**config.mk**
```make
export PLATFORM = ihp-sg13g2
export DESIGN_NAME = mem_port_arbiter_flat
export DESIGN_NICKNAME = d
export VERILOG_FILES = /design/src/rtl/mem_port_arbiter_if.sv /design/src/rtl/mem_port_arbiter.sv /design/src/flat_wrapper.sv
export SDC_FILE = /design/constraint.sdc
export NUM_CORES = 1
export LEC_CHECK = 0
export BUFFER_PORTS_ARGS = -buffer_cell sg13g2_buf_2
export CORE_ASPECT_RATIO = 0.6
export CORE_MARGIN = 20
export CORE_UTILIZATION = 41
export DETAILED_ROUTE_END_ITERATION = 12
export PLACE_DENSITY_LB_ADDON = 0.3
export SLEW_MARGIN = 20
export SYNTH_ARGS = -nofsm -noshare
export SYNTH_HDL_FRONTEND = slang
export SYNTH_SLANG_ARGS = --single-unit
```
**constraint.sdc**
```tcl
create_clock -name clk -period 3.05 [get_ports clk]
set_clock_uncertainty 0.1 [all_clocks]
set_input_delay 0.61 -clock clk [delete_from_list [all_inputs] [get_ports clk]]
set_output_delay 0.61 -clock clk [all_outputs]
set_load 0.1 [all_outputs]
```
**src/rtl/mem_port_arbiter_if.sv**
```systemverilog
// mem_port_arbiter_if: request/response bundle joining the IF and D
// requesters and the memory port to mem_port_arbiter.
interface mem_port_arbiter_if #(
    parameter int ADDR_W = 32,
    parameter int DATA_W = 32
);
    logic              if_req_valid;
    logic [ADDR_W-1:0] if_req_addr;
    logic              if_req_ready;
    logic              if_rsp_valid;
    logic [DATA_W-1:0] if_rsp_data;
    logic              if_rsp_err;

    logic                d_req_valid;
    logic [ADDR_W-1:0]   d_req_addr;
    logic                d_req_we;
    logic [DATA_W-1:0]   d_req_wdata;
    logic [DATA_W/8-1:0] d_req_wstrb;
    logic                d_req_ready;
    logic                d_rsp_valid;
    logic [DATA_W-1:0]   d_rsp_rdata;
    logic                d_rsp_err;

    logic                mem_req_valid;
    logic                mem_req_ready;
    logic [ADDR_W-1:0]   mem_addr;
    logic                mem_we;
    logic [DATA_W-1:0]   mem_wdata;
    logic [DATA_W/8-1:0] mem_wstrb;
    logic                mem_rsp_valid;
    logic [DATA_W-1:0]   mem_rsp_rdata;

    modport master (
        output if_req_valid, if_req_addr,
        output d_req_valid, d_req_addr, d_req_we,
        output d_req_wdata, d_req_wstrb,
        output mem_req_ready, mem_rsp_valid, mem_rsp_rdata,
        input  if_req_ready, if_rsp_valid, if_rsp_data, if_rsp_err,
        input  d_req_ready, d_rsp_valid, d_rsp_rdata, d_rsp_err,
        input  mem_req_valid, mem_addr, mem_we, mem_wdata, mem_wstrb
    );

    modport slave (
        input  if_req_valid, if_req_addr,
        input  d_req_valid, d_req_addr, d_req_we,
        input  d_req_wdata, d_req_wstrb,
        input  mem_req_ready, mem_rsp_valid, mem_rsp_rdata,
        output if_req_ready, if_rsp_valid, if_rsp_data, if_rsp_err,
        output d_req_ready, d_rsp_valid, d_rsp_rdata, d_rsp_err,
        output mem_req_valid, mem_addr, mem_we, mem_wdata, mem_wstrb
    );
endinterface

```
**src/rtl/mem_port_arbiter.sv**
```systemverilog
// mem_port_arbiter: shares one memory port between fetch (IF) and load/store (D).
// Define ARB_ROUND_ROBIN_EN to alternate grants on ties instead of D-first.
module mem_port_arbiter #(
    parameter int ADDR_W  = 32,
    parameter int DATA_W  = 32,
    parameter int TIMEOUT = 255,
    parameter int TO_W    = 8
) (
    input  logic               clk,
    input  logic               reset_n,
    mem_port_arbiter_if.slave  bus,
    output logic               busy,
    output logic               owner
);
    localparam int STRB_W = DATA_W / 8;

    typedef enum logic [1:0] {IDLE, REQ, RESP, ERR} state_t;

    state_t state, state_nx;

    logic [ADDR_W-1:0] addr_q;
    logic              we_q;
    logic [DATA_W-1:0] wdata_q;
    logic [STRB_W-1:0] wstrb_q;
    logic              owner_q;
    logic [TO_W-1:0]   cnt_q;

    logic              if_rsp_v_q, if_rsp_err_q;
    logic [DATA_W-1:0] if_rsp_data_q;
    logic              d_rsp_v_q, d_rsp_err_q;
    logic [DATA_W-1:0] d_rsp_data_q;

    logic              gnt_if, gnt_d, hs, sel_mis, timeout;
    logic              fire, fire_err;
    logic [DATA_W-1:0] fire_data;

    assign hs      = gnt_if | gnt_d;
    assign sel_mis = gnt_d ? (bus.d_req_addr[1:0] != 2'b00)
                           : (bus.if_req_addr[1:0] != 2'b00);
    assign timeout = (cnt_q == TO_W'(TIMEOUT - 1));

    // Pick the requester to accept while idle.
    always_comb begin
        gnt_d  = 1'b0;
        gnt_if = 1'b0;
        if (state == IDLE) begin
`ifdef ARB_ROUND_ROBIN_EN
            gnt_d = bus.d_req_valid && (!bus.if_req_valid || !owner_q);
`else
            gnt_d = bus.d_req_valid;
`endif
            gnt_if = bus.if_req_valid && !gnt_d;
        end
    end

    // State register.
    always_ff @(posedge clk) begin
        if (!reset_n) state <= IDLE;
        else          state <= state_nx;
    end

    // Next-state logic.
    always_comb begin
        state_nx = state;
        unique case (state)
            IDLE: if (hs) state_nx = sel_mis ? ERR : REQ;
            REQ:  if (bus.mem_req_ready) state_nx = RESP;
            RESP: if (bus.mem_rsp_valid || timeout) state_nx = IDLE;
            ERR:  state_nx = IDLE;
            default: state_nx = IDLE;
        endcase
    end

    // Handshake/status outputs and the response about to be issued.
    always_comb begin
        bus.if_req_ready  = gnt_if;
        bus.d_req_ready   = gnt_d;
        bus.mem_req_valid = (state == REQ);
        busy              = (state != IDLE);
        fire              = 1'b0;
        fire_err          = 1'b0;
        fire_data         = '0;
        unique case (state)
            RESP: begin
                if (bus.mem_rsp_valid) begin
                    fire      = 1'b1;
                    fire_data = we_q ? '0 : bus.mem_rsp_rdata;
                end else if (timeout) begin
                    fire     = 1'b1;
                    fire_err = 1'b1;
                end
            end
            ERR: begin
                fire     = 1'b1;
                fire_err = 1'b1;
            end
            default: ;
        endcase
    end

    // Latch the accepted request, run the timeout counter, register responses.
    always_ff @(posedge clk) begin
        if (!reset_n) begin
            addr_q        <= '0;
            we_q          <= 1'b0;
            wdata_q       <= '0;
            wstrb_q       <= '0;
            owner_q       <= 1'b1;
            cnt_q         <= '0;
            if_rsp_v_q    <= 1'b0;
            if_rsp_err_q  <= 1'b0;
            if_rsp_data_q <= '0;
            d_rsp_v_q     <= 1'b0;
            d_rsp_err_q   <= 1'b0;
            d_rsp_data_q  <= '0;
        end else begin
            if_rsp_v_q    <= 1'b0;
            if_rsp_err_q  <= 1'b0;
            if_rsp_data_q <= '0;
            d_rsp_v_q     <= 1'b0;
            d_rsp_err_q   <= 1'b0;
            d_rsp_data_q  <= '0;
            if (hs) begin
                owner_q <= gnt_d;
                if (gnt_d) begin
                    addr_q  <= bus.d_req_addr;
                    we_q    <= bus.d_req_we;
                    wdata_q <= bus.d_req_wdata;
                    wstrb_q <= bus.d_req_wstrb;
                end else begin
                    addr_q  <= bus.if_req_addr;
                    we_q    <= 1'b0;
                    wdata_q <= '0;
                    wstrb_q <= '0;
                end
            end
            if (state == REQ && bus.mem_req_ready) cnt_q <= '0;
            if (state == RESP) cnt_q <= cnt_q + TO_W'(1);
            if (fire) begin
                if (owner_q) begin
                    d_rsp_v_q    <= 1'b1;
                    d_rsp_err_q  <= fire_err;
                    d_rsp_data_q <= fire_data;
                end else begin
                    if_rsp_v_q    <= 1'b1;
                    if_rsp_err_q  <= fire_err;
                    if_rsp_data_q <= fire_data;
                end
            end
        end
    end

    assign owner           = owner_q;
    assign bus.mem_addr    = addr_q;
    assign bus.mem_we      = we_q;
    assign bus.mem_wdata   = wdata_q;
    assign bus.mem_wstrb   = wstrb_q;
    assign bus.if_rsp_valid = if_rsp_v_q;
    assign bus.if_rsp_err   = if_rsp_err_q;
    assign bus.if_rsp_data  = if_rsp_data_q;
    assign bus.d_rsp_valid  = d_rsp_v_q;
    assign bus.d_rsp_err    = d_rsp_err_q;
    assign bus.d_rsp_rdata  = d_rsp_data_q;
endmodule

```
**src/flat_wrapper.sv**
```systemverilog
// flat-port wrapper written by rule: the top's interface ports become plain ports
module mem_port_arbiter_flat 
#(
    parameter int ADDR_W  = 32,
    parameter int DATA_W  = 32,
    parameter int TIMEOUT = 255,
    parameter int TO_W    = 8
)
  (clk, reset_n, busy, owner, bus_if_req_valid, bus_if_req_addr, bus_d_req_valid, bus_d_req_addr, bus_d_req_we, bus_d_req_wdata, bus_d_req_wstrb, bus_mem_req_ready, bus_mem_rsp_valid, bus_mem_rsp_rdata, bus_if_req_ready, bus_if_rsp_valid, bus_if_rsp_data, bus_if_rsp_err, bus_d_req_ready, bus_d_rsp_valid, bus_d_rsp_rdata, bus_d_rsp_err, bus_mem_req_valid, bus_mem_addr, bus_mem_we, bus_mem_wdata, bus_mem_wstrb);
  mem_port_arbiter_if #(.ADDR_W(ADDR_W), .DATA_W(DATA_W)) bus_i ();
  input  logic clk;
  input  logic reset_n;
  output logic busy;
  output logic owner;
  input wire logic [$bits(bus_i.if_req_valid)-1:0] bus_if_req_valid;
  input wire logic [$bits(bus_i.if_req_addr)-1:0] bus_if_req_addr;
  input wire logic [$bits(bus_i.d_req_valid)-1:0] bus_d_req_valid;
  input wire logic [$bits(bus_i.d_req_addr)-1:0] bus_d_req_addr;
  input wire logic [$bits(bus_i.d_req_we)-1:0] bus_d_req_we;
  input wire logic [$bits(bus_i.d_req_wdata)-1:0] bus_d_req_wdata;
  input wire logic [$bits(bus_i.d_req_wstrb)-1:0] bus_d_req_wstrb;
  input wire logic [$bits(bus_i.mem_req_ready)-1:0] bus_mem_req_ready;
  input wire logic [$bits(bus_i.mem_rsp_valid)-1:0] bus_mem_rsp_valid;
  input wire logic [$bits(bus_i.mem_rsp_rdata)-1:0] bus_mem_rsp_rdata;
  output wire logic [$bits(bus_i.if_req_ready)-1:0] bus_if_req_ready;
  output wire logic [$bits(bus_i.if_rsp_valid)-1:0] bus_if_rsp_valid;
  output wire logic [$bits(bus_i.if_rsp_data)-1:0] bus_if_rsp_data;
  output wire logic [$bits(bus_i.if_rsp_err)-1:0] bus_if_rsp_err;
  output wire logic [$bits(bus_i.d_req_ready)-1:0] bus_d_req_ready;
  output wire logic [$bits(bus_i.d_rsp_valid)-1:0] bus_d_rsp_valid;
  output wire logic [$bits(bus_i.d_rsp_rdata)-1:0] bus_d_rsp_rdata;
  output wire logic [$bits(bus_i.d_rsp_err)-1:0] bus_d_rsp_err;
  output wire logic [$bits(bus_i.mem_req_valid)-1:0] bus_mem_req_valid;
  output wire logic [$bits(bus_i.mem_addr)-1:0] bus_mem_addr;
  output wire logic [$bits(bus_i.mem_we)-1:0] bus_mem_we;
  output wire logic [$bits(bus_i.mem_wdata)-1:0] bus_mem_wdata;
  output wire logic [$bits(bus_i.mem_wstrb)-1:0] bus_mem_wstrb;
  assign bus_i.if_req_valid = bus_if_req_valid;
  assign bus_i.if_req_addr = bus_if_req_addr;
  assign bus_i.d_req_valid = bus_d_req_valid;
  assign bus_i.d_req_addr = bus_d_req_addr;
  assign bus_i.d_req_we = bus_d_req_we;
  assign bus_i.d_req_wdata = bus_d_req_wdata;
  assign bus_i.d_req_wstrb = bus_d_req_wstrb;
  assign bus_i.mem_req_ready = bus_mem_req_ready;
  assign bus_i.mem_rsp_valid = bus_mem_rsp_valid;
  assign bus_i.mem_rsp_rdata = bus_mem_rsp_rdata;
  assign bus_if_req_ready = bus_i.if_req_ready;
  assign bus_if_rsp_valid = bus_i.if_rsp_valid;
  assign bus_if_rsp_data = bus_i.if_rsp_data;
  assign bus_if_rsp_err = bus_i.if_rsp_err;
  assign bus_d_req_ready = bus_i.d_req_ready;
  assign bus_d_rsp_valid = bus_i.d_rsp_valid;
  assign bus_d_rsp_rdata = bus_i.d_rsp_rdata;
  assign bus_d_rsp_err = bus_i.d_rsp_err;
  assign bus_mem_req_valid = bus_i.mem_req_valid;
  assign bus_mem_addr = bus_i.mem_addr;
  assign bus_mem_we = bus_i.mem_we;
  assign bus_mem_wdata = bus_i.mem_wdata;
  assign bus_mem_wstrb = bus_i.mem_wstrb;
  mem_port_arbiter #(.ADDR_W(ADDR_W), .DATA_W(DATA_W), .TIMEOUT(TIMEOUT), .TO_W(TO_W)) u_core (.clk(clk), .reset_n(reset_n), .bus(bus_i), .busy(busy), .owner(owner));
endmodule
```
# After elaboration in Yosys (flattened, before gate mapping)
# Index checks and enable logic that the tools add are counted.
# W data, S select, Z words.
[word_totals]
regBits = 148
inputBits = 139
out_inout_bits = 142
elab_cells = 61
[op_classes]
n_addsub = 1
n_eq_ne = 7
n_mux = 24
bitwise = 3
n_reduce_logical = 13
[ops]
columns = ["operator", "n"]
rows = [
  ["$mux W32", 5],
  ["$mux W8", 2],
  ["$mux W1", 9],
  ["$add A8 B1 Y8 const B", 1],
  ["$eq A8 B8 Y1 const B", 1],
  ["$mux W2", 4],
  ["$pmux W2 S4", 1],
  ["$reduce_bool A2 Y1", 4],
  ["$reduce_and A3 Y1", 2],
  ["$eq A2 B2 Y1 const B", 2],
  ["$mux W4", 1],
  ["$ne A2 B1 Y1 const B", 2],
  ["$pmux W1 S2", 2],
  ["$reduce_or A3 Y1", 1],
  ["$eq A2 B1 Y1 const B", 1],
  ["$logic_and A1 B1 Y1", 2],
  ["$logic_not A2 Y1", 1],
  ["$ne A2 B2 Y1 const B", 1],
  ["$not A1 Y1", 2],
  ["$reduce_and A2 Y1", 1],
  ["$logic_not A1 Y1", 1],
  ["$logic_or A1 B1 Y1", 1],
  ["$or A1 B1 Y1", 1],
]

# Logic depth before layout (Yosys ltp)
# Gate-level depths: netlist (run 1).
[logic_depth]
depth_word = 6
ltp_mapped = 9
ltp_nobuf = 5

# Worst setup path after synthesis (run 1)
# Ideal clock, no wire load.
[synth_timing]
kind = "input port to output port"
start = "in bus_d_req_valid"
end = "out bus_if_req_ready"
t_arrival_ns = 1.466
required_time_ns = 2.340
slack_ns = 0.874
cell_stages = 3
n_path_buf = 2
cell_sequence = "buf_2 > buf_1 > nor2_1"
[synth_via]
elab_chain_cells = 3
[synth_lines]
columns = ["item", "line_no", "text"]
rows = [
  ["start, declared", "flat_wrapper.sv:17", "input wire logic [$bits(bus_i.d_req_valid)-1:0] bus_d_req_valid;"],
  ["$logic_not A1 Y1", "mem_port_arbiter.sv:52", "gnt_if = bus.if_req_valid && !gnt_d;"],
  ["$logic_and A1 B1 Y1", "mem_port_arbiter.sv:52", ""],
  ["$mux W1", "mem_port_arbiter.sv:46", "if (state == IDLE) begin"],
  ["end, declared", "flat_wrapper.sv:25", "output wire logic [$bits(bus_i.if_req_ready)-1:0] bus_if_req_ready;"],
]
# No other way between the ends.

# Final worst setup path (run 1)
[layout_timing]
start = "reg u_core.state[1]"
end = "out bus_d_req_ready"
[layout_via]
elab_chain_cells = 2
[layout_lines]
columns = ["item", "line_no", "text"]
rows = [
  ["start, declared", "mem_port_arbiter.sv:19", "state_t state, state_nx;"],
  ["start signal, assigned", "mem_port_arbiter.sv:59", "else state <= state_nx;"],
  ["$logic_not A2 Y1", "mem_port_arbiter.sv:46", ""],
  ["$mux W1", "mem_port_arbiter.sv:46", ""],
  ["end, declared", "flat_wrapper.sv:29", "output wire logic [$bits(bus_i.d_req_ready)-1:0] bus_d_req_ready;"],
]
# No other way between the ends.

==> impl_results.md, run 1 <==
- Clock buffer depth: 3
- Final hold violations: 0
- Post-layout nets: 1216
- Clock Pin Slew Worst Setup and Hold Paths: 0.02 ns
- Area delta synth->final: 41.8%
- DP HPWL: 23100 um
- CP bufs+invs: 2
- Commonest non-fill, non-tap cells in the layout: 282 x buf_2, 148 x dfrbpq_1, 148 x tiehi
- Final instance area: 0.0167 mm^2
- Critical Path AT: 1.37 ns
- Total Wirelength: 28300 um
- Worst-path cell chain: nor2_1 -> nand2_2 -> inv_2 -> buf_2
- Area after DPL: 0.0151 mm^2
- Worst VDD drop: 3960 uV
- TritonRoute pass-1 iters: 4
- Tcrit/Tclk final: 68.3%
- Fillcell total: 1515
- DRT iter0 DRCs: 197
- Gate power share: 17.7%
- Core Area: 0.0281 mm^2
- Hold Crit Start: u_core.bus.mem_wdata[25]$_SDFFE_PN0P_
- Status: finished, violations left
- CP Class: reg -> out
- Initial antenna violation count: 0
- Post-route ant nets: 0
- Seq cells post-synth: 148
- Placer Congestion: 0.577
- Post-CTS Setup Repair Bufs: 0
- Die Footprint: 0.0444 mm^2
- Sw frac: 25.5%
- Max Cap Violations: 0
- Syn_area_per_cell: 20.3 um^2
- Cell family with most CP delay: simple AND/OR/NAND/NOR gates
- Power per Cell Area: 372 mW/mm^2
- Critical R2R Launch: u_core.cnt_q[3]$_SDFFE_PN0P_
- Failing checks: fanout limit
- Least-Margin Pin Slew: 0.307 ns
- Vias per inst: 5.01
- RSZ-0062 raised after global routing: false
- Total Routing Usage GR: 8.29%
- Vias in the first global route: 5891
- Slew HR: 87.7%
- Residual DRC: 0
- Die X: 259 um
- CP Capture Type: primary output
- GRT overflow: 0
- Int Power: 4630 uW
- Largest net degree at the start of global routing: 17
- Fin. max-slew vios: 0
- Wire per inst: 26.1 um
- CP startpoint kind: flip-flop
- # setup viols final: 0
- Total CTS buffers: 49
- Commonest non-fill, non-tap cell in the layout: buf_2
- Die height: 171 um
- Starting Density: 42.0%
- CTS sink cnt: 148
- PostCTS Resize Cnt: 0
- I/O pin cnt: 281
- Port buffer count: 280
- Ant. Diodes: 0
- Row cnt: 34
- Static leakage: 0.814 uW
- F_max: 480 MHz
- Share of layout cells above drive strength 1: 34.4%
- Synth Instances: 582
- Critical path peak fanout: 8
- Seq/Total Area, Yosys: 61.5%
- H-tree depth: 5
- TAP cells: 0
- # hold bufs at CTS: 0
- Slowest cell on the critical path: nor2_1
- Fin crit period: 2.08 ns
- Root buf cell: buf_8
- Synth cell types: 31
- Synthesis Warnings: 1
- Max-fanout violation count: 1
- Latest clock arrival within the worst-skew pair: 0.36 ns
- Number of vias in the routed layout: 5446
- First-pass GRT wire length: 41600 um
- Clk pwr share: 36.2%
- Slowest stage delay, CP: 0.25 ns
- NetSw: 1580 uW
- Worst EP required: 2.34 ns
- Crit. Startpoint: u_core.state[1]$_SDFFE_PN0P_
- Sequential share of power: 46.1%
- CTS tree: done
- Worst hold path type: reg -> reg
- Setup_tns: 0 ns
- Post-Syn Area: 0.0118 mm^2
[flip-flops by register name, indices dropped and copies added (netlist names)]
| name | flops |
|---|---|
| u_core.bus.d_rsp_err | 1 |
| u_core.bus.d_rsp_rdata | 32 |
| u_core.bus.d_rsp_valid | 1 |
| u_core.bus.if_rsp_data | 32 |
| u_core.bus.if_rsp_err | 1 |
| u_core.bus.if_rsp_valid | 1 |
| u_core.bus.mem_addr | 32 |
| u_core.bus.mem_wdata | 32 |
| u_core.bus.mem_we | 1 |
| u_core.bus.mem_wstrb | 4 |
| u_core.cnt_q | 8 |
| u_core.owner | 1 |
| u_core.state | 2 |
[worst paths after layout]
check / endpoint / slack, ns / depth (start not counted)
hold reg to reg: u_core.bus.mem_wdata[25]$_SDFFE_PN0P_ / 0.20 / 2
setup reg to reg: u_core.bus.d_rsp_rdata[13]$_SDFF_PN0_ / 1.24 / 7
setup / recovery: bus_d_req_ready / 0.97 / 4
hold / removal: u_core.bus.mem_wdata[25]$_SDFFE_PN0P_ / 0.20 / 2
[logic make-up after synthesis]
logic type,after synthesis,synth area share [%]
AOI/OAI and AO/OA,146,11.8
xor gates and xnor gates,1,0.123
buffers and inverters,66,7.16
DFF,148,61.5
muxes,1,0.154
other,1,0.0616
and+or+nand+nor,219,19.2
[area by class of cell]
cell class	count	area [um^2]	area share (%)
clock buffers	49	1500	9.00
repair buffers	354	3080	18.4
inverters	9	50.8	0.304
multi-input cells	367	3690	22.1
flip-flops and latches	148	7250	43.4
clock inverters	12	65.3	0.391
tie cells	148	1070	6.43
[cells in the mapped netlist]
library cell,instances,share of area [%]
dfrbpq_1,148,61
a21oi_1,72,5.5
nor2_1,51,3.1
nand2_1,39,2.4
nor3_2,39,5.4
a22oi_1,37,3.4
o21ai_1,37,2.8
and3_1,32,3.4
nor3_1,32,2.5
buf_1,29,1.8
buf_4,11,1.4
inv_1,8,0.37
buf_2,6,0.46
buf_8,6,1.2
buf_16,5,1.9
nand3_1,5,0.38
nand2b_1,4,0.31
nand4_1,3,0.28
and2_1,2,0.15
nand3b_1,2,0.22
nor2b_1,2,0.15
nor4_1,2,0.18
or3_1,2,0.22
inv_2,1,0.062
mux2_1,1,0.15
nand2_2,1,0.092
nand2b_2,1,0.12
nor4_2,1,0.18
or2_1,1,0.077
tiehi,1,0.062
xnor2_1,1,0.12
[worst reg2reg max path, delay by kind of cell (launching register included)]
family | cells | stage delay, ns
AND/OR/NAND/NOR | 3 | 0.57
AO/OA/AOI/OAI | 1 | 0.23
buffers and inverters | 3 | 0.55
flip-flops | 1 | 0.22
[metal layers]
metal,GRT usage [%],wire [um],up-vias
Metal5,0,0,-
Metal4,0.0699,157,0
Metal3,13.1,12200,30
Metal2,20.9,16000,2412
Metal1,-,-,3004
[metrics by stage]
stage / hold slack (ns) / power [uW] / std cells / setup WS [ns] / utilization [%]
after floorplan: 0.189 / 3750 / 729 / 0.874 / -
after detailed placement: 0.195 / 3990 / 1026 / 0.995 / 54.0
after global placement: 0.193 / 3980 / 1026 / 1.02 / 54.0
final: 0.202 / 6210 / 1087 / 0.968 / 59.6
after global routing: 0.216 / 6430 / 1087 / 0.854 / 59.6
after CTS: 0.202 / 6250 / 1087 / 0.954 / 59.6
[power by group through the flow]
stage	registers, uW	clock network [uW]	logic (uW)
after global routing	2880	2380	1170
after detailed placement	2890	0	1100
after CTS	2870	2280	1100
after global placement	2890	0	1090
final	2870	2250	1100
after floorplan	3320	0	429
(Power assumes the default switching activity.)
==> inputs of run 2 (changes only) <==
- ABC_AREA: default -> 1
- clock period: 3.05 -> 1.85 ns (I/O delays scaled with it)
==> impl_results.md, run 2 <==
- Status: finished, violations left
- Failing checks: fanout limit
- Hold Crit Start: bus_mem_rsp_rdata[18]
- Pre-CTS setup slack: 0.270 ns (-0.724 ns)
- CP Class: reg -> out
- Placer Congestion: 0.549 (-4.8%)
- DP HPWL: 23900 um (+3.4%)
- H-tree depth: 5 (unchanged)
- Largest cells by area after synthesis: dfrbpq_1 63%, nor2_1 7.1%, nand3_1 5.2%, nand2b_1 4.9%, buf_8 4.1%
- Largest area contributor in the netlist: dfrbpq_1
- # hold bufs at CTS: 0 (unchanged)
- Vias in the first global route: 6057 (+2.8%)
- R2R Setup Slk: 0.35 ns (-0.89 ns)
- # setup viols final: 0 (unchanged)
- Wire per inst: 25.7 um (-1.6%)
- Clk pwr share: 37.9% (+1.7 points)
- Number of vias in the routed layout: 5571 (+2.3%)
- First-pass GRT wire length: 43100 um (+3.5%)
- Share of the synthesized area in the top cell type: 62.6% (+1.1 points)
- Top-count cell post-synth: dfrbpq_1
- Ys flop type: dfrbpq_1
- Synth cell types: 25 (-19%)
- Commonest non-fill, non-tap cells in the layout: 292 x buf_2, 148 x dfrbpq_1, 148 x tiehi
- Starting Density: 42.9% (+0.88 points)
- Worst VDD drop: 8280 uV (+110%)
- NetSw: 2260 uW (+43%)
- R2r endpoint: u_core.bus.d_rsp_rdata[7]$_SDFF_PN0_
- CP Capture Type: primary output
- Fillcell total: 1454 (-4.0%)
- Synth top cells by count: 148 x dfrbpq_1, 113 x nor2_1, 67 x nand3_1
- Hold slack final: 0.0861 ns (-0.116 ns)
- TAP cells: 0 (unchanged)
- Row cnt: 33 (-2.9%)
- Synth Instances: 617 (+6.0%)
- Int Power: 7520 uW (+62%)
- Commonest non-fill, non-tap cell in the layout: buf_2
- Hold EP: u_core.bus.d_rsp_rdata[18]$_SDFF_PN0_
- Seq/Total Area, Yosys: 62.6% (+1.1 points)
- Die Footprint: 0.0437 mm^2 (-1.4%)
- Vias per inst: 4.90 (-2.1%)
- Die height: 170 um (-0.69%)
- Port buffer count: 280 (unchanged)
- Total CTS buffers: 49 (unchanged)
- Die X: 257 um (-0.76%)
- Slew HR: 84.5% (-3.3 points)
- Final setup margin: 0.172 ns (-0.795 ns)
- Power per Cell Area: 587 mW/mm^2 (+58%)
- Total Routing Usage GR: 8.69% (+0.40 points)
- Gate power share: 14.8% (-2.9 points)
- Worst EP required: 1.38 ns (-0.96 ns)
- I/O pin cnt: 281 (unchanged)
- Reg2Reg Depth: 9 (+2)
- Worst hold stages: 3 (+1)
- Critical Path AT: 1.21 ns (-0.16 ns)
- Fin crit period: 1.68 ns
- Largest net degree at the start of global routing: 17 (unchanged)
- Setup_tns: 0 ns (unchanged)
- Latest clock arrival within the worst-skew pair: 0.36 ns (about the same)
- Critical R2R Launch: u_core.cnt_q[1]$_SDFFE_PN0P_
- Max-fanout violation count: 1 (unchanged)
- Fin. max-slew vios: 0 (unchanged)
- Ant. Diodes: 0 (unchanged)
- Post-route ant nets: 0 (unchanged)
- Root buf cell: buf_8
- Post-CTS Setup Repair Bufs: 0 (unchanged)
- TritonRoute pass-1 iters: 5 (+1)
- RSZ-0062 raised after global routing: false
- Sequential share of power: 47.3% (+1.2 points)
- F_max: 596 MHz
- Sw frac: 23.1% (-2.4 points)
- DRT iter0 DRCs: 224 (+14%)
- Area after DPL: 0.0151 mm^2 (-0.56%)
- Share of layout cells above drive strength 1: 31.1% (-3.3 points)
- Residual DRC: 0 (unchanged)
- CTS sink cnt: 148 (unchanged)
- GRT overflow: 0 (unchanged)
- Final instance area: 0.0166 mm^2 (-0.46%)
- Clock buffer depth: 3 (unchanged)
- CTS tree: done
- Synthesis Warnings: 1 (unchanged)
- Syn_area_per_cell: 18.8 um^2 (-7.4%)
- CP startpoint kind: flip-flop
- Seq cells post-synth: 148 (unchanged)
- Post-Syn Area: 0.0116 mm^2 (-1.8%)
- Critical path peak fanout: 8 (unchanged)
- Initial antenna violation count: 0 (unchanged)
- Static leakage: 0.747 uW (-8.2%)
- Core Area: 0.0270 mm^2 (-3.8%)
- Area delta synth->final: 43.7%
- Tcrit/Tclk final: 90.7%
- Max Cap Violations: 0 (unchanged)
- Clock Pin Slew Worst Setup and Hold Paths: 0.03 ns (about the same)
- Final hold violations: 0 (unchanged)
- Least-Margin Pin Slew: 0.389 ns (+0.0819 ns)
- Post-layout nets: 1265 (+4.0%)
- Worst hold path type: in -> reg
- Total Wirelength: 29100 um (+2.8%)
## run 2: cell types whose count changed after synthesis, sizes merged, moves of 31 or more
cell,previous run,this run
nor2,51,115
nand2b,5,63
nand3,5,67
and3,32,1
nor3,71,3
a21oi,72,37
## run 2: kinds of logic (layout without fill, tap and decap cells)
family / count (synthesis) / in the layout / synth area share, %
other: 1 / 148 / 0.0627
buffers and inverters: 65 / 437 / 7.41
DFF: 148 / 148 / 62.6
AOI/OAI and AO/OA: 87 / 87 / 7.59
and+or+nand+nor: 316 / 316 / 22.3
## run 2: routing by layer
layer   wire length [um]  global-route usage, %  vias up
Metal1                 -                      -     3035
Metal3             12300                   13.5       69
Metal4               411                  0.182        0
Metal5                 0                      0        -
Metal2             16500                   22.1     2467
## run 2: cell type report
cell class / instances / area [um^2] / share of cell area (%)
Tie cell: 148 / 1070 / 6.46
Multi-Input combinational cell: 403 / 3470 / 20.8
Clock buffer: 49 / 1500 / 9.04
Sequential cell: 148 / 7250 / 43.6
Timing Repair Buffer: 358 / 3170 / 19.1
Clock inverter: 12 / 65.3 / 0.393
Inverter: 18 / 103 / 0.622
## run 2: what timing repair did
| item | CTS | global route |
|---|---|---|
| setup endpoints to repair | 0 | 1 |
| hold endpoints to repair | 0 | 0 |
| resized for setup | 0 | 2 |
## run 2: power groups by stage
stage                     clock (uW)  combinational, uW  sequential, uW
after floorplan                    0                590            5190
after global placement             0               1420            4660
after detailed placement           0               1440            4660
after global routing            3910               1540            4630
after CTS                       3750               1440            4620
final                           3710               1440            4620
## run 2: worst max-delay path by stage
stage / to / cells past startpoint / slack (ns) / start
final: bus_if_req_ready / 4 / 0.17 / u_core.state[1]$_SDFFE_PN0P_
after global routing: bus_if_req_ready / 4 / 0.08 / u_core.state[1]$_SDFFE_PN0P_
after CTS: bus_if_req_ready / 4 / 0.04 / u_core.state[1]$_SDFFE_PN0P_
after detailed placement: u_core.bus.mem_wdata[22]$_SDFFE_PN0P_ / 8 / 0.27 / bus_d_req_valid
after global placement: u_core.bus.d_rsp_rdata[21]$_SDFF_PN0_ / 5 / 0.35 / bus_mem_rsp_valid
after floorplan: u_core.bus.mem_addr[30]$_SDFFE_PN0P_ / 6 / 0.28 / u_core.state[1]$_SDFFE_PN0P_
## run 2: metrics by stage
stage               instances  util, %  power [uW]
global placement         1072     55.7        6080
finish                   1136     61.6        9770
floorplan                 764        -        5780
CTS                      1136     61.6        9820
detailed placement       1075     55.8        6090
global route             1136     61.6       10100
## run 2: worst max-delay path, cell delays in order, from the launching register on
cell and delay [ns]:
dfrbpq_1 0.24, nor2_2 0.16, nand2_1 0.13, nor2_2 0.12, buf_4 0.20
==> inputs of run 3 (changes only) <==
- ABC_AREA: 1 -> default
- ABC_CLOCK_PERIOD_IN_PS: default -> 1850
- CTS_CLUSTER_SIZE: default -> 4
==> impl_results.md, run 3 (synthesis results as in run 1) <==
- Post-route ant nets: 0 (unchanged)
- NetSw: 2620 uW (+16%)
- Commonest non-fill, non-tap cells in the layout: 285 x buf_2, 148 x dfrbpq_1, 148 x tiehi
- Gate power share: 18.2% (+3.4 points)
- Post-CTS Setup Repair Bufs: 0 (unchanged)
- CP Class: reg -> out
- DP HPWL: 23600 um (-1.2%)
- Metal4 wire len: 172 um (-58%)
- Die X: 259 um (+0.76%)
- First-pass GRT wire length: 43100 um (about the same)
- Starting Density: 42.0% (-0.88 points)
- Core Area: 0.0281 mm^2 (+3.9%)
- DRT iter0 DRCs: 170 (-24%)
- RSZ-0062 raised after global routing: false
- Status: finished, violations left
- Static leakage: 0.809 uW (+8.3%)
- Sequential share of power: 46.0% (-1.3 points)
- Fillcell total: 1472 (+1.2%)
- Sw frac: 25.4% (+2.3 points)
- Failing checks: fanout limit
- Area delta synth->final: 43.6% (about the same)
- Slowest cell on the critical path: dfrbpq_1
- TAP cells: 0 (unchanged)
- Metal2 Wirelength: 16100 um (-2.2%)
- Ant. Diodes: 0 (unchanged)
- # hold bufs at CTS: 0 (unchanged)
- Int Power: 7680 uW (+2.2%)
- Clk pwr share: 35.9% (-2.0 points)
- Share of layout cells above drive strength 1: 35.2% (+4.1 points)
- Placer Congestion: 0.570 (+3.9%)
- Critical Path AT: 1.17 ns (-0.04 ns)
- Slew HR: 77.7% (-6.8 points)
- CTS tree: done
- Worst VDD drop: 11200 uV (+35%)
- Max Cap Violations: 0 (unchanged)
- Latest clock arrival within the worst-skew pair: 0.36 ns (about the same)
- Critical path peak fanout: 8 (unchanged)
- Final instance area: 0.0169 mm^2 (+1.7%)
- Fin. max-slew vios: 0 (unchanged)
- Commonest non-fill, non-tap cell in the layout: buf_2
- I/O pin cnt: 281 (unchanged)
- Clock buffer depth: 3 (unchanged)
- Area after DPL: 0.0154 mm^2 (+2.0%)
- Residual DRC: 0 (unchanged)
- Wire per inst: 26.2 um (+2.3%)
- CP startpoint kind: flip-flop
- Worst EP required: 1.38 ns (about the same)
- Setup_tns: 0 ns (unchanged)
- Total Wirelength: 28800 um (-1.0%)
- Initial antenna violation count: 0 (unchanged)
- Worst-path cell chain: nor2_1 -> nand2_2 -> inv_2 -> buf_16
- Clock Pin Slew Worst Setup and Hold Paths: 0.03 ns (about the same)
- Largest net degree at the start of global routing: 17 (unchanged)
- Fin crit period: 1.64 ns (-0.0350 ns)
- PostCTS Resize Cnt: 0 (unchanged)
- Root buf cell: buf_8
- Max-fanout violation count: 1 (unchanged)
- Total Routing Usage GR: 8.54% (-0.15 points)
- Row cnt: 34 (+3.0%)
- # setup viols final: 0 (unchanged)
- F_max: 609 MHz (+2.1%)
- TritonRoute pass-1 iters: 4 (-1)
- GRT overflow: 0 (unchanged)
- Power per Cell Area: 608 mW/mm^2 (+3.6%)
- Final hold violations: 0 (unchanged)
- Vias in the first global route: 6119 (+1.0%)
- Die Footprint: 0.0444 mm^2 (+1.5%)
- Number of vias in the routed layout: 5551 (-0.36%)
- Reg area: 0.00725 mm^2 (unchanged)
- Least-Margin Pin Slew: 0.560 ns (+0.171 ns)
- Vias per inst: 5.05 (+3.0%)
- WL Metal3: 12600 um (+2.5%)
- CP Capture Type: primary output
- Worst hold path type: in -> reg
- Tcrit/Tclk final: 88.8% (-1.9 points)
- CTS sink cnt: 148 (unchanged)
- Total CTS buffers: 49 (unchanged)
- Area of the multi-input gates: 0.00369 mm^2 (+6.4%)
- Slowest stage delay, CP: 0.23 ns (about the same)
- Port buffer count: 280 (unchanged)
- Post-layout nets: 1228 (-2.9%)
- Die height: 171 um (+0.69%)
- H-tree depth: 5 (unchanged)
==> run 3: final timing paths <==
path / start / end / slack, ns / cells past startpoint
max: u_core.state[1]$_SDFFE_PN0P_ / bus_d_req_ready / 0.21 / 4
min: bus_mem_rsp_rdata[27] / u_core.bus.if_rsp_data[27]$_SDFF_PP0_ / 0.08 / 3
max reg2reg: u_core.cnt_q[3]$_SDFFE_PN0P_ / u_core.bus.d_rsp_rdata[11]$_SDFF_PN0_ / 0.23 / 6
min reg2reg: u_core.bus.mem_wdata[7]$_SDFFE_PN0P_ / u_core.bus.mem_wdata[7]$_SDFFE_PN0P_ / 0.20 / 2
==> run 3: power groups by stage <==
stage                     Sequential (uW)  Combinational, uW  Clock [uW]
after floorplan                      5480                707           0
after global placement               4760               1860           0
after detailed placement             4770               1870           0
after CTS                            4740               1870        3760
after global routing                 4750               2000        3910
final                                4730               1870        3700
==> run 3: area by class of cell <==
cell class	count	share of cell area, %
Sequential cell	148	42.8
Multi-Input combinational cell	367	21.8
Timing Repair Buffer	366	19.5
Clock buffer	49	8.88
Tie cell	148	6.34
Clock inverter	12	0.386
Inverter	9	0.300
==> run 3: metal layers <==
| layer | global-route usage (%) | vias up | share of wire, % |
|---|---|---|---|
| Metal1 | - | 3029 | - |
| Metal2 | 21.1 | 2487 | 56 |
| Metal3 | 13.8 | 35 | 44 |
| Metal4 | 0 | 0 | 0.60 |
| Metal5 | 0 | - | 0 |
==> run 3: critical path: cells and delay by family, from the launching register on <==
| family | cells | cell delay [ns] |
|---|---|---|
| AND/OR/NAND/NOR | 2 | 0.34 |
| buffers and inverters | 2 | 0.25 |
| flip-flops | 1 | 0.23 |
==> run 3: metrics by stage <==
stage | hold WS (ns) | worst slack, ns | std cells | total power [uW] | utilization (%)
after floorplan | 0.189 | 0.125 | 729 | 6190 | -
after global placement | 0.193 | 0.129 | 1038 | 6620 | 54.7
after detailed placement | 0.198 | 0.139 | 1038 | 6640 | 54.7
after CTS | 0.0406 | 0.130 | 1099 | 10400 | 60.3
after global routing | 0.0386 | 0.0303 | 1099 | 10700 | 60.3
final | 0.0778 | 0.207 | 1099 | 10300 | 60.3
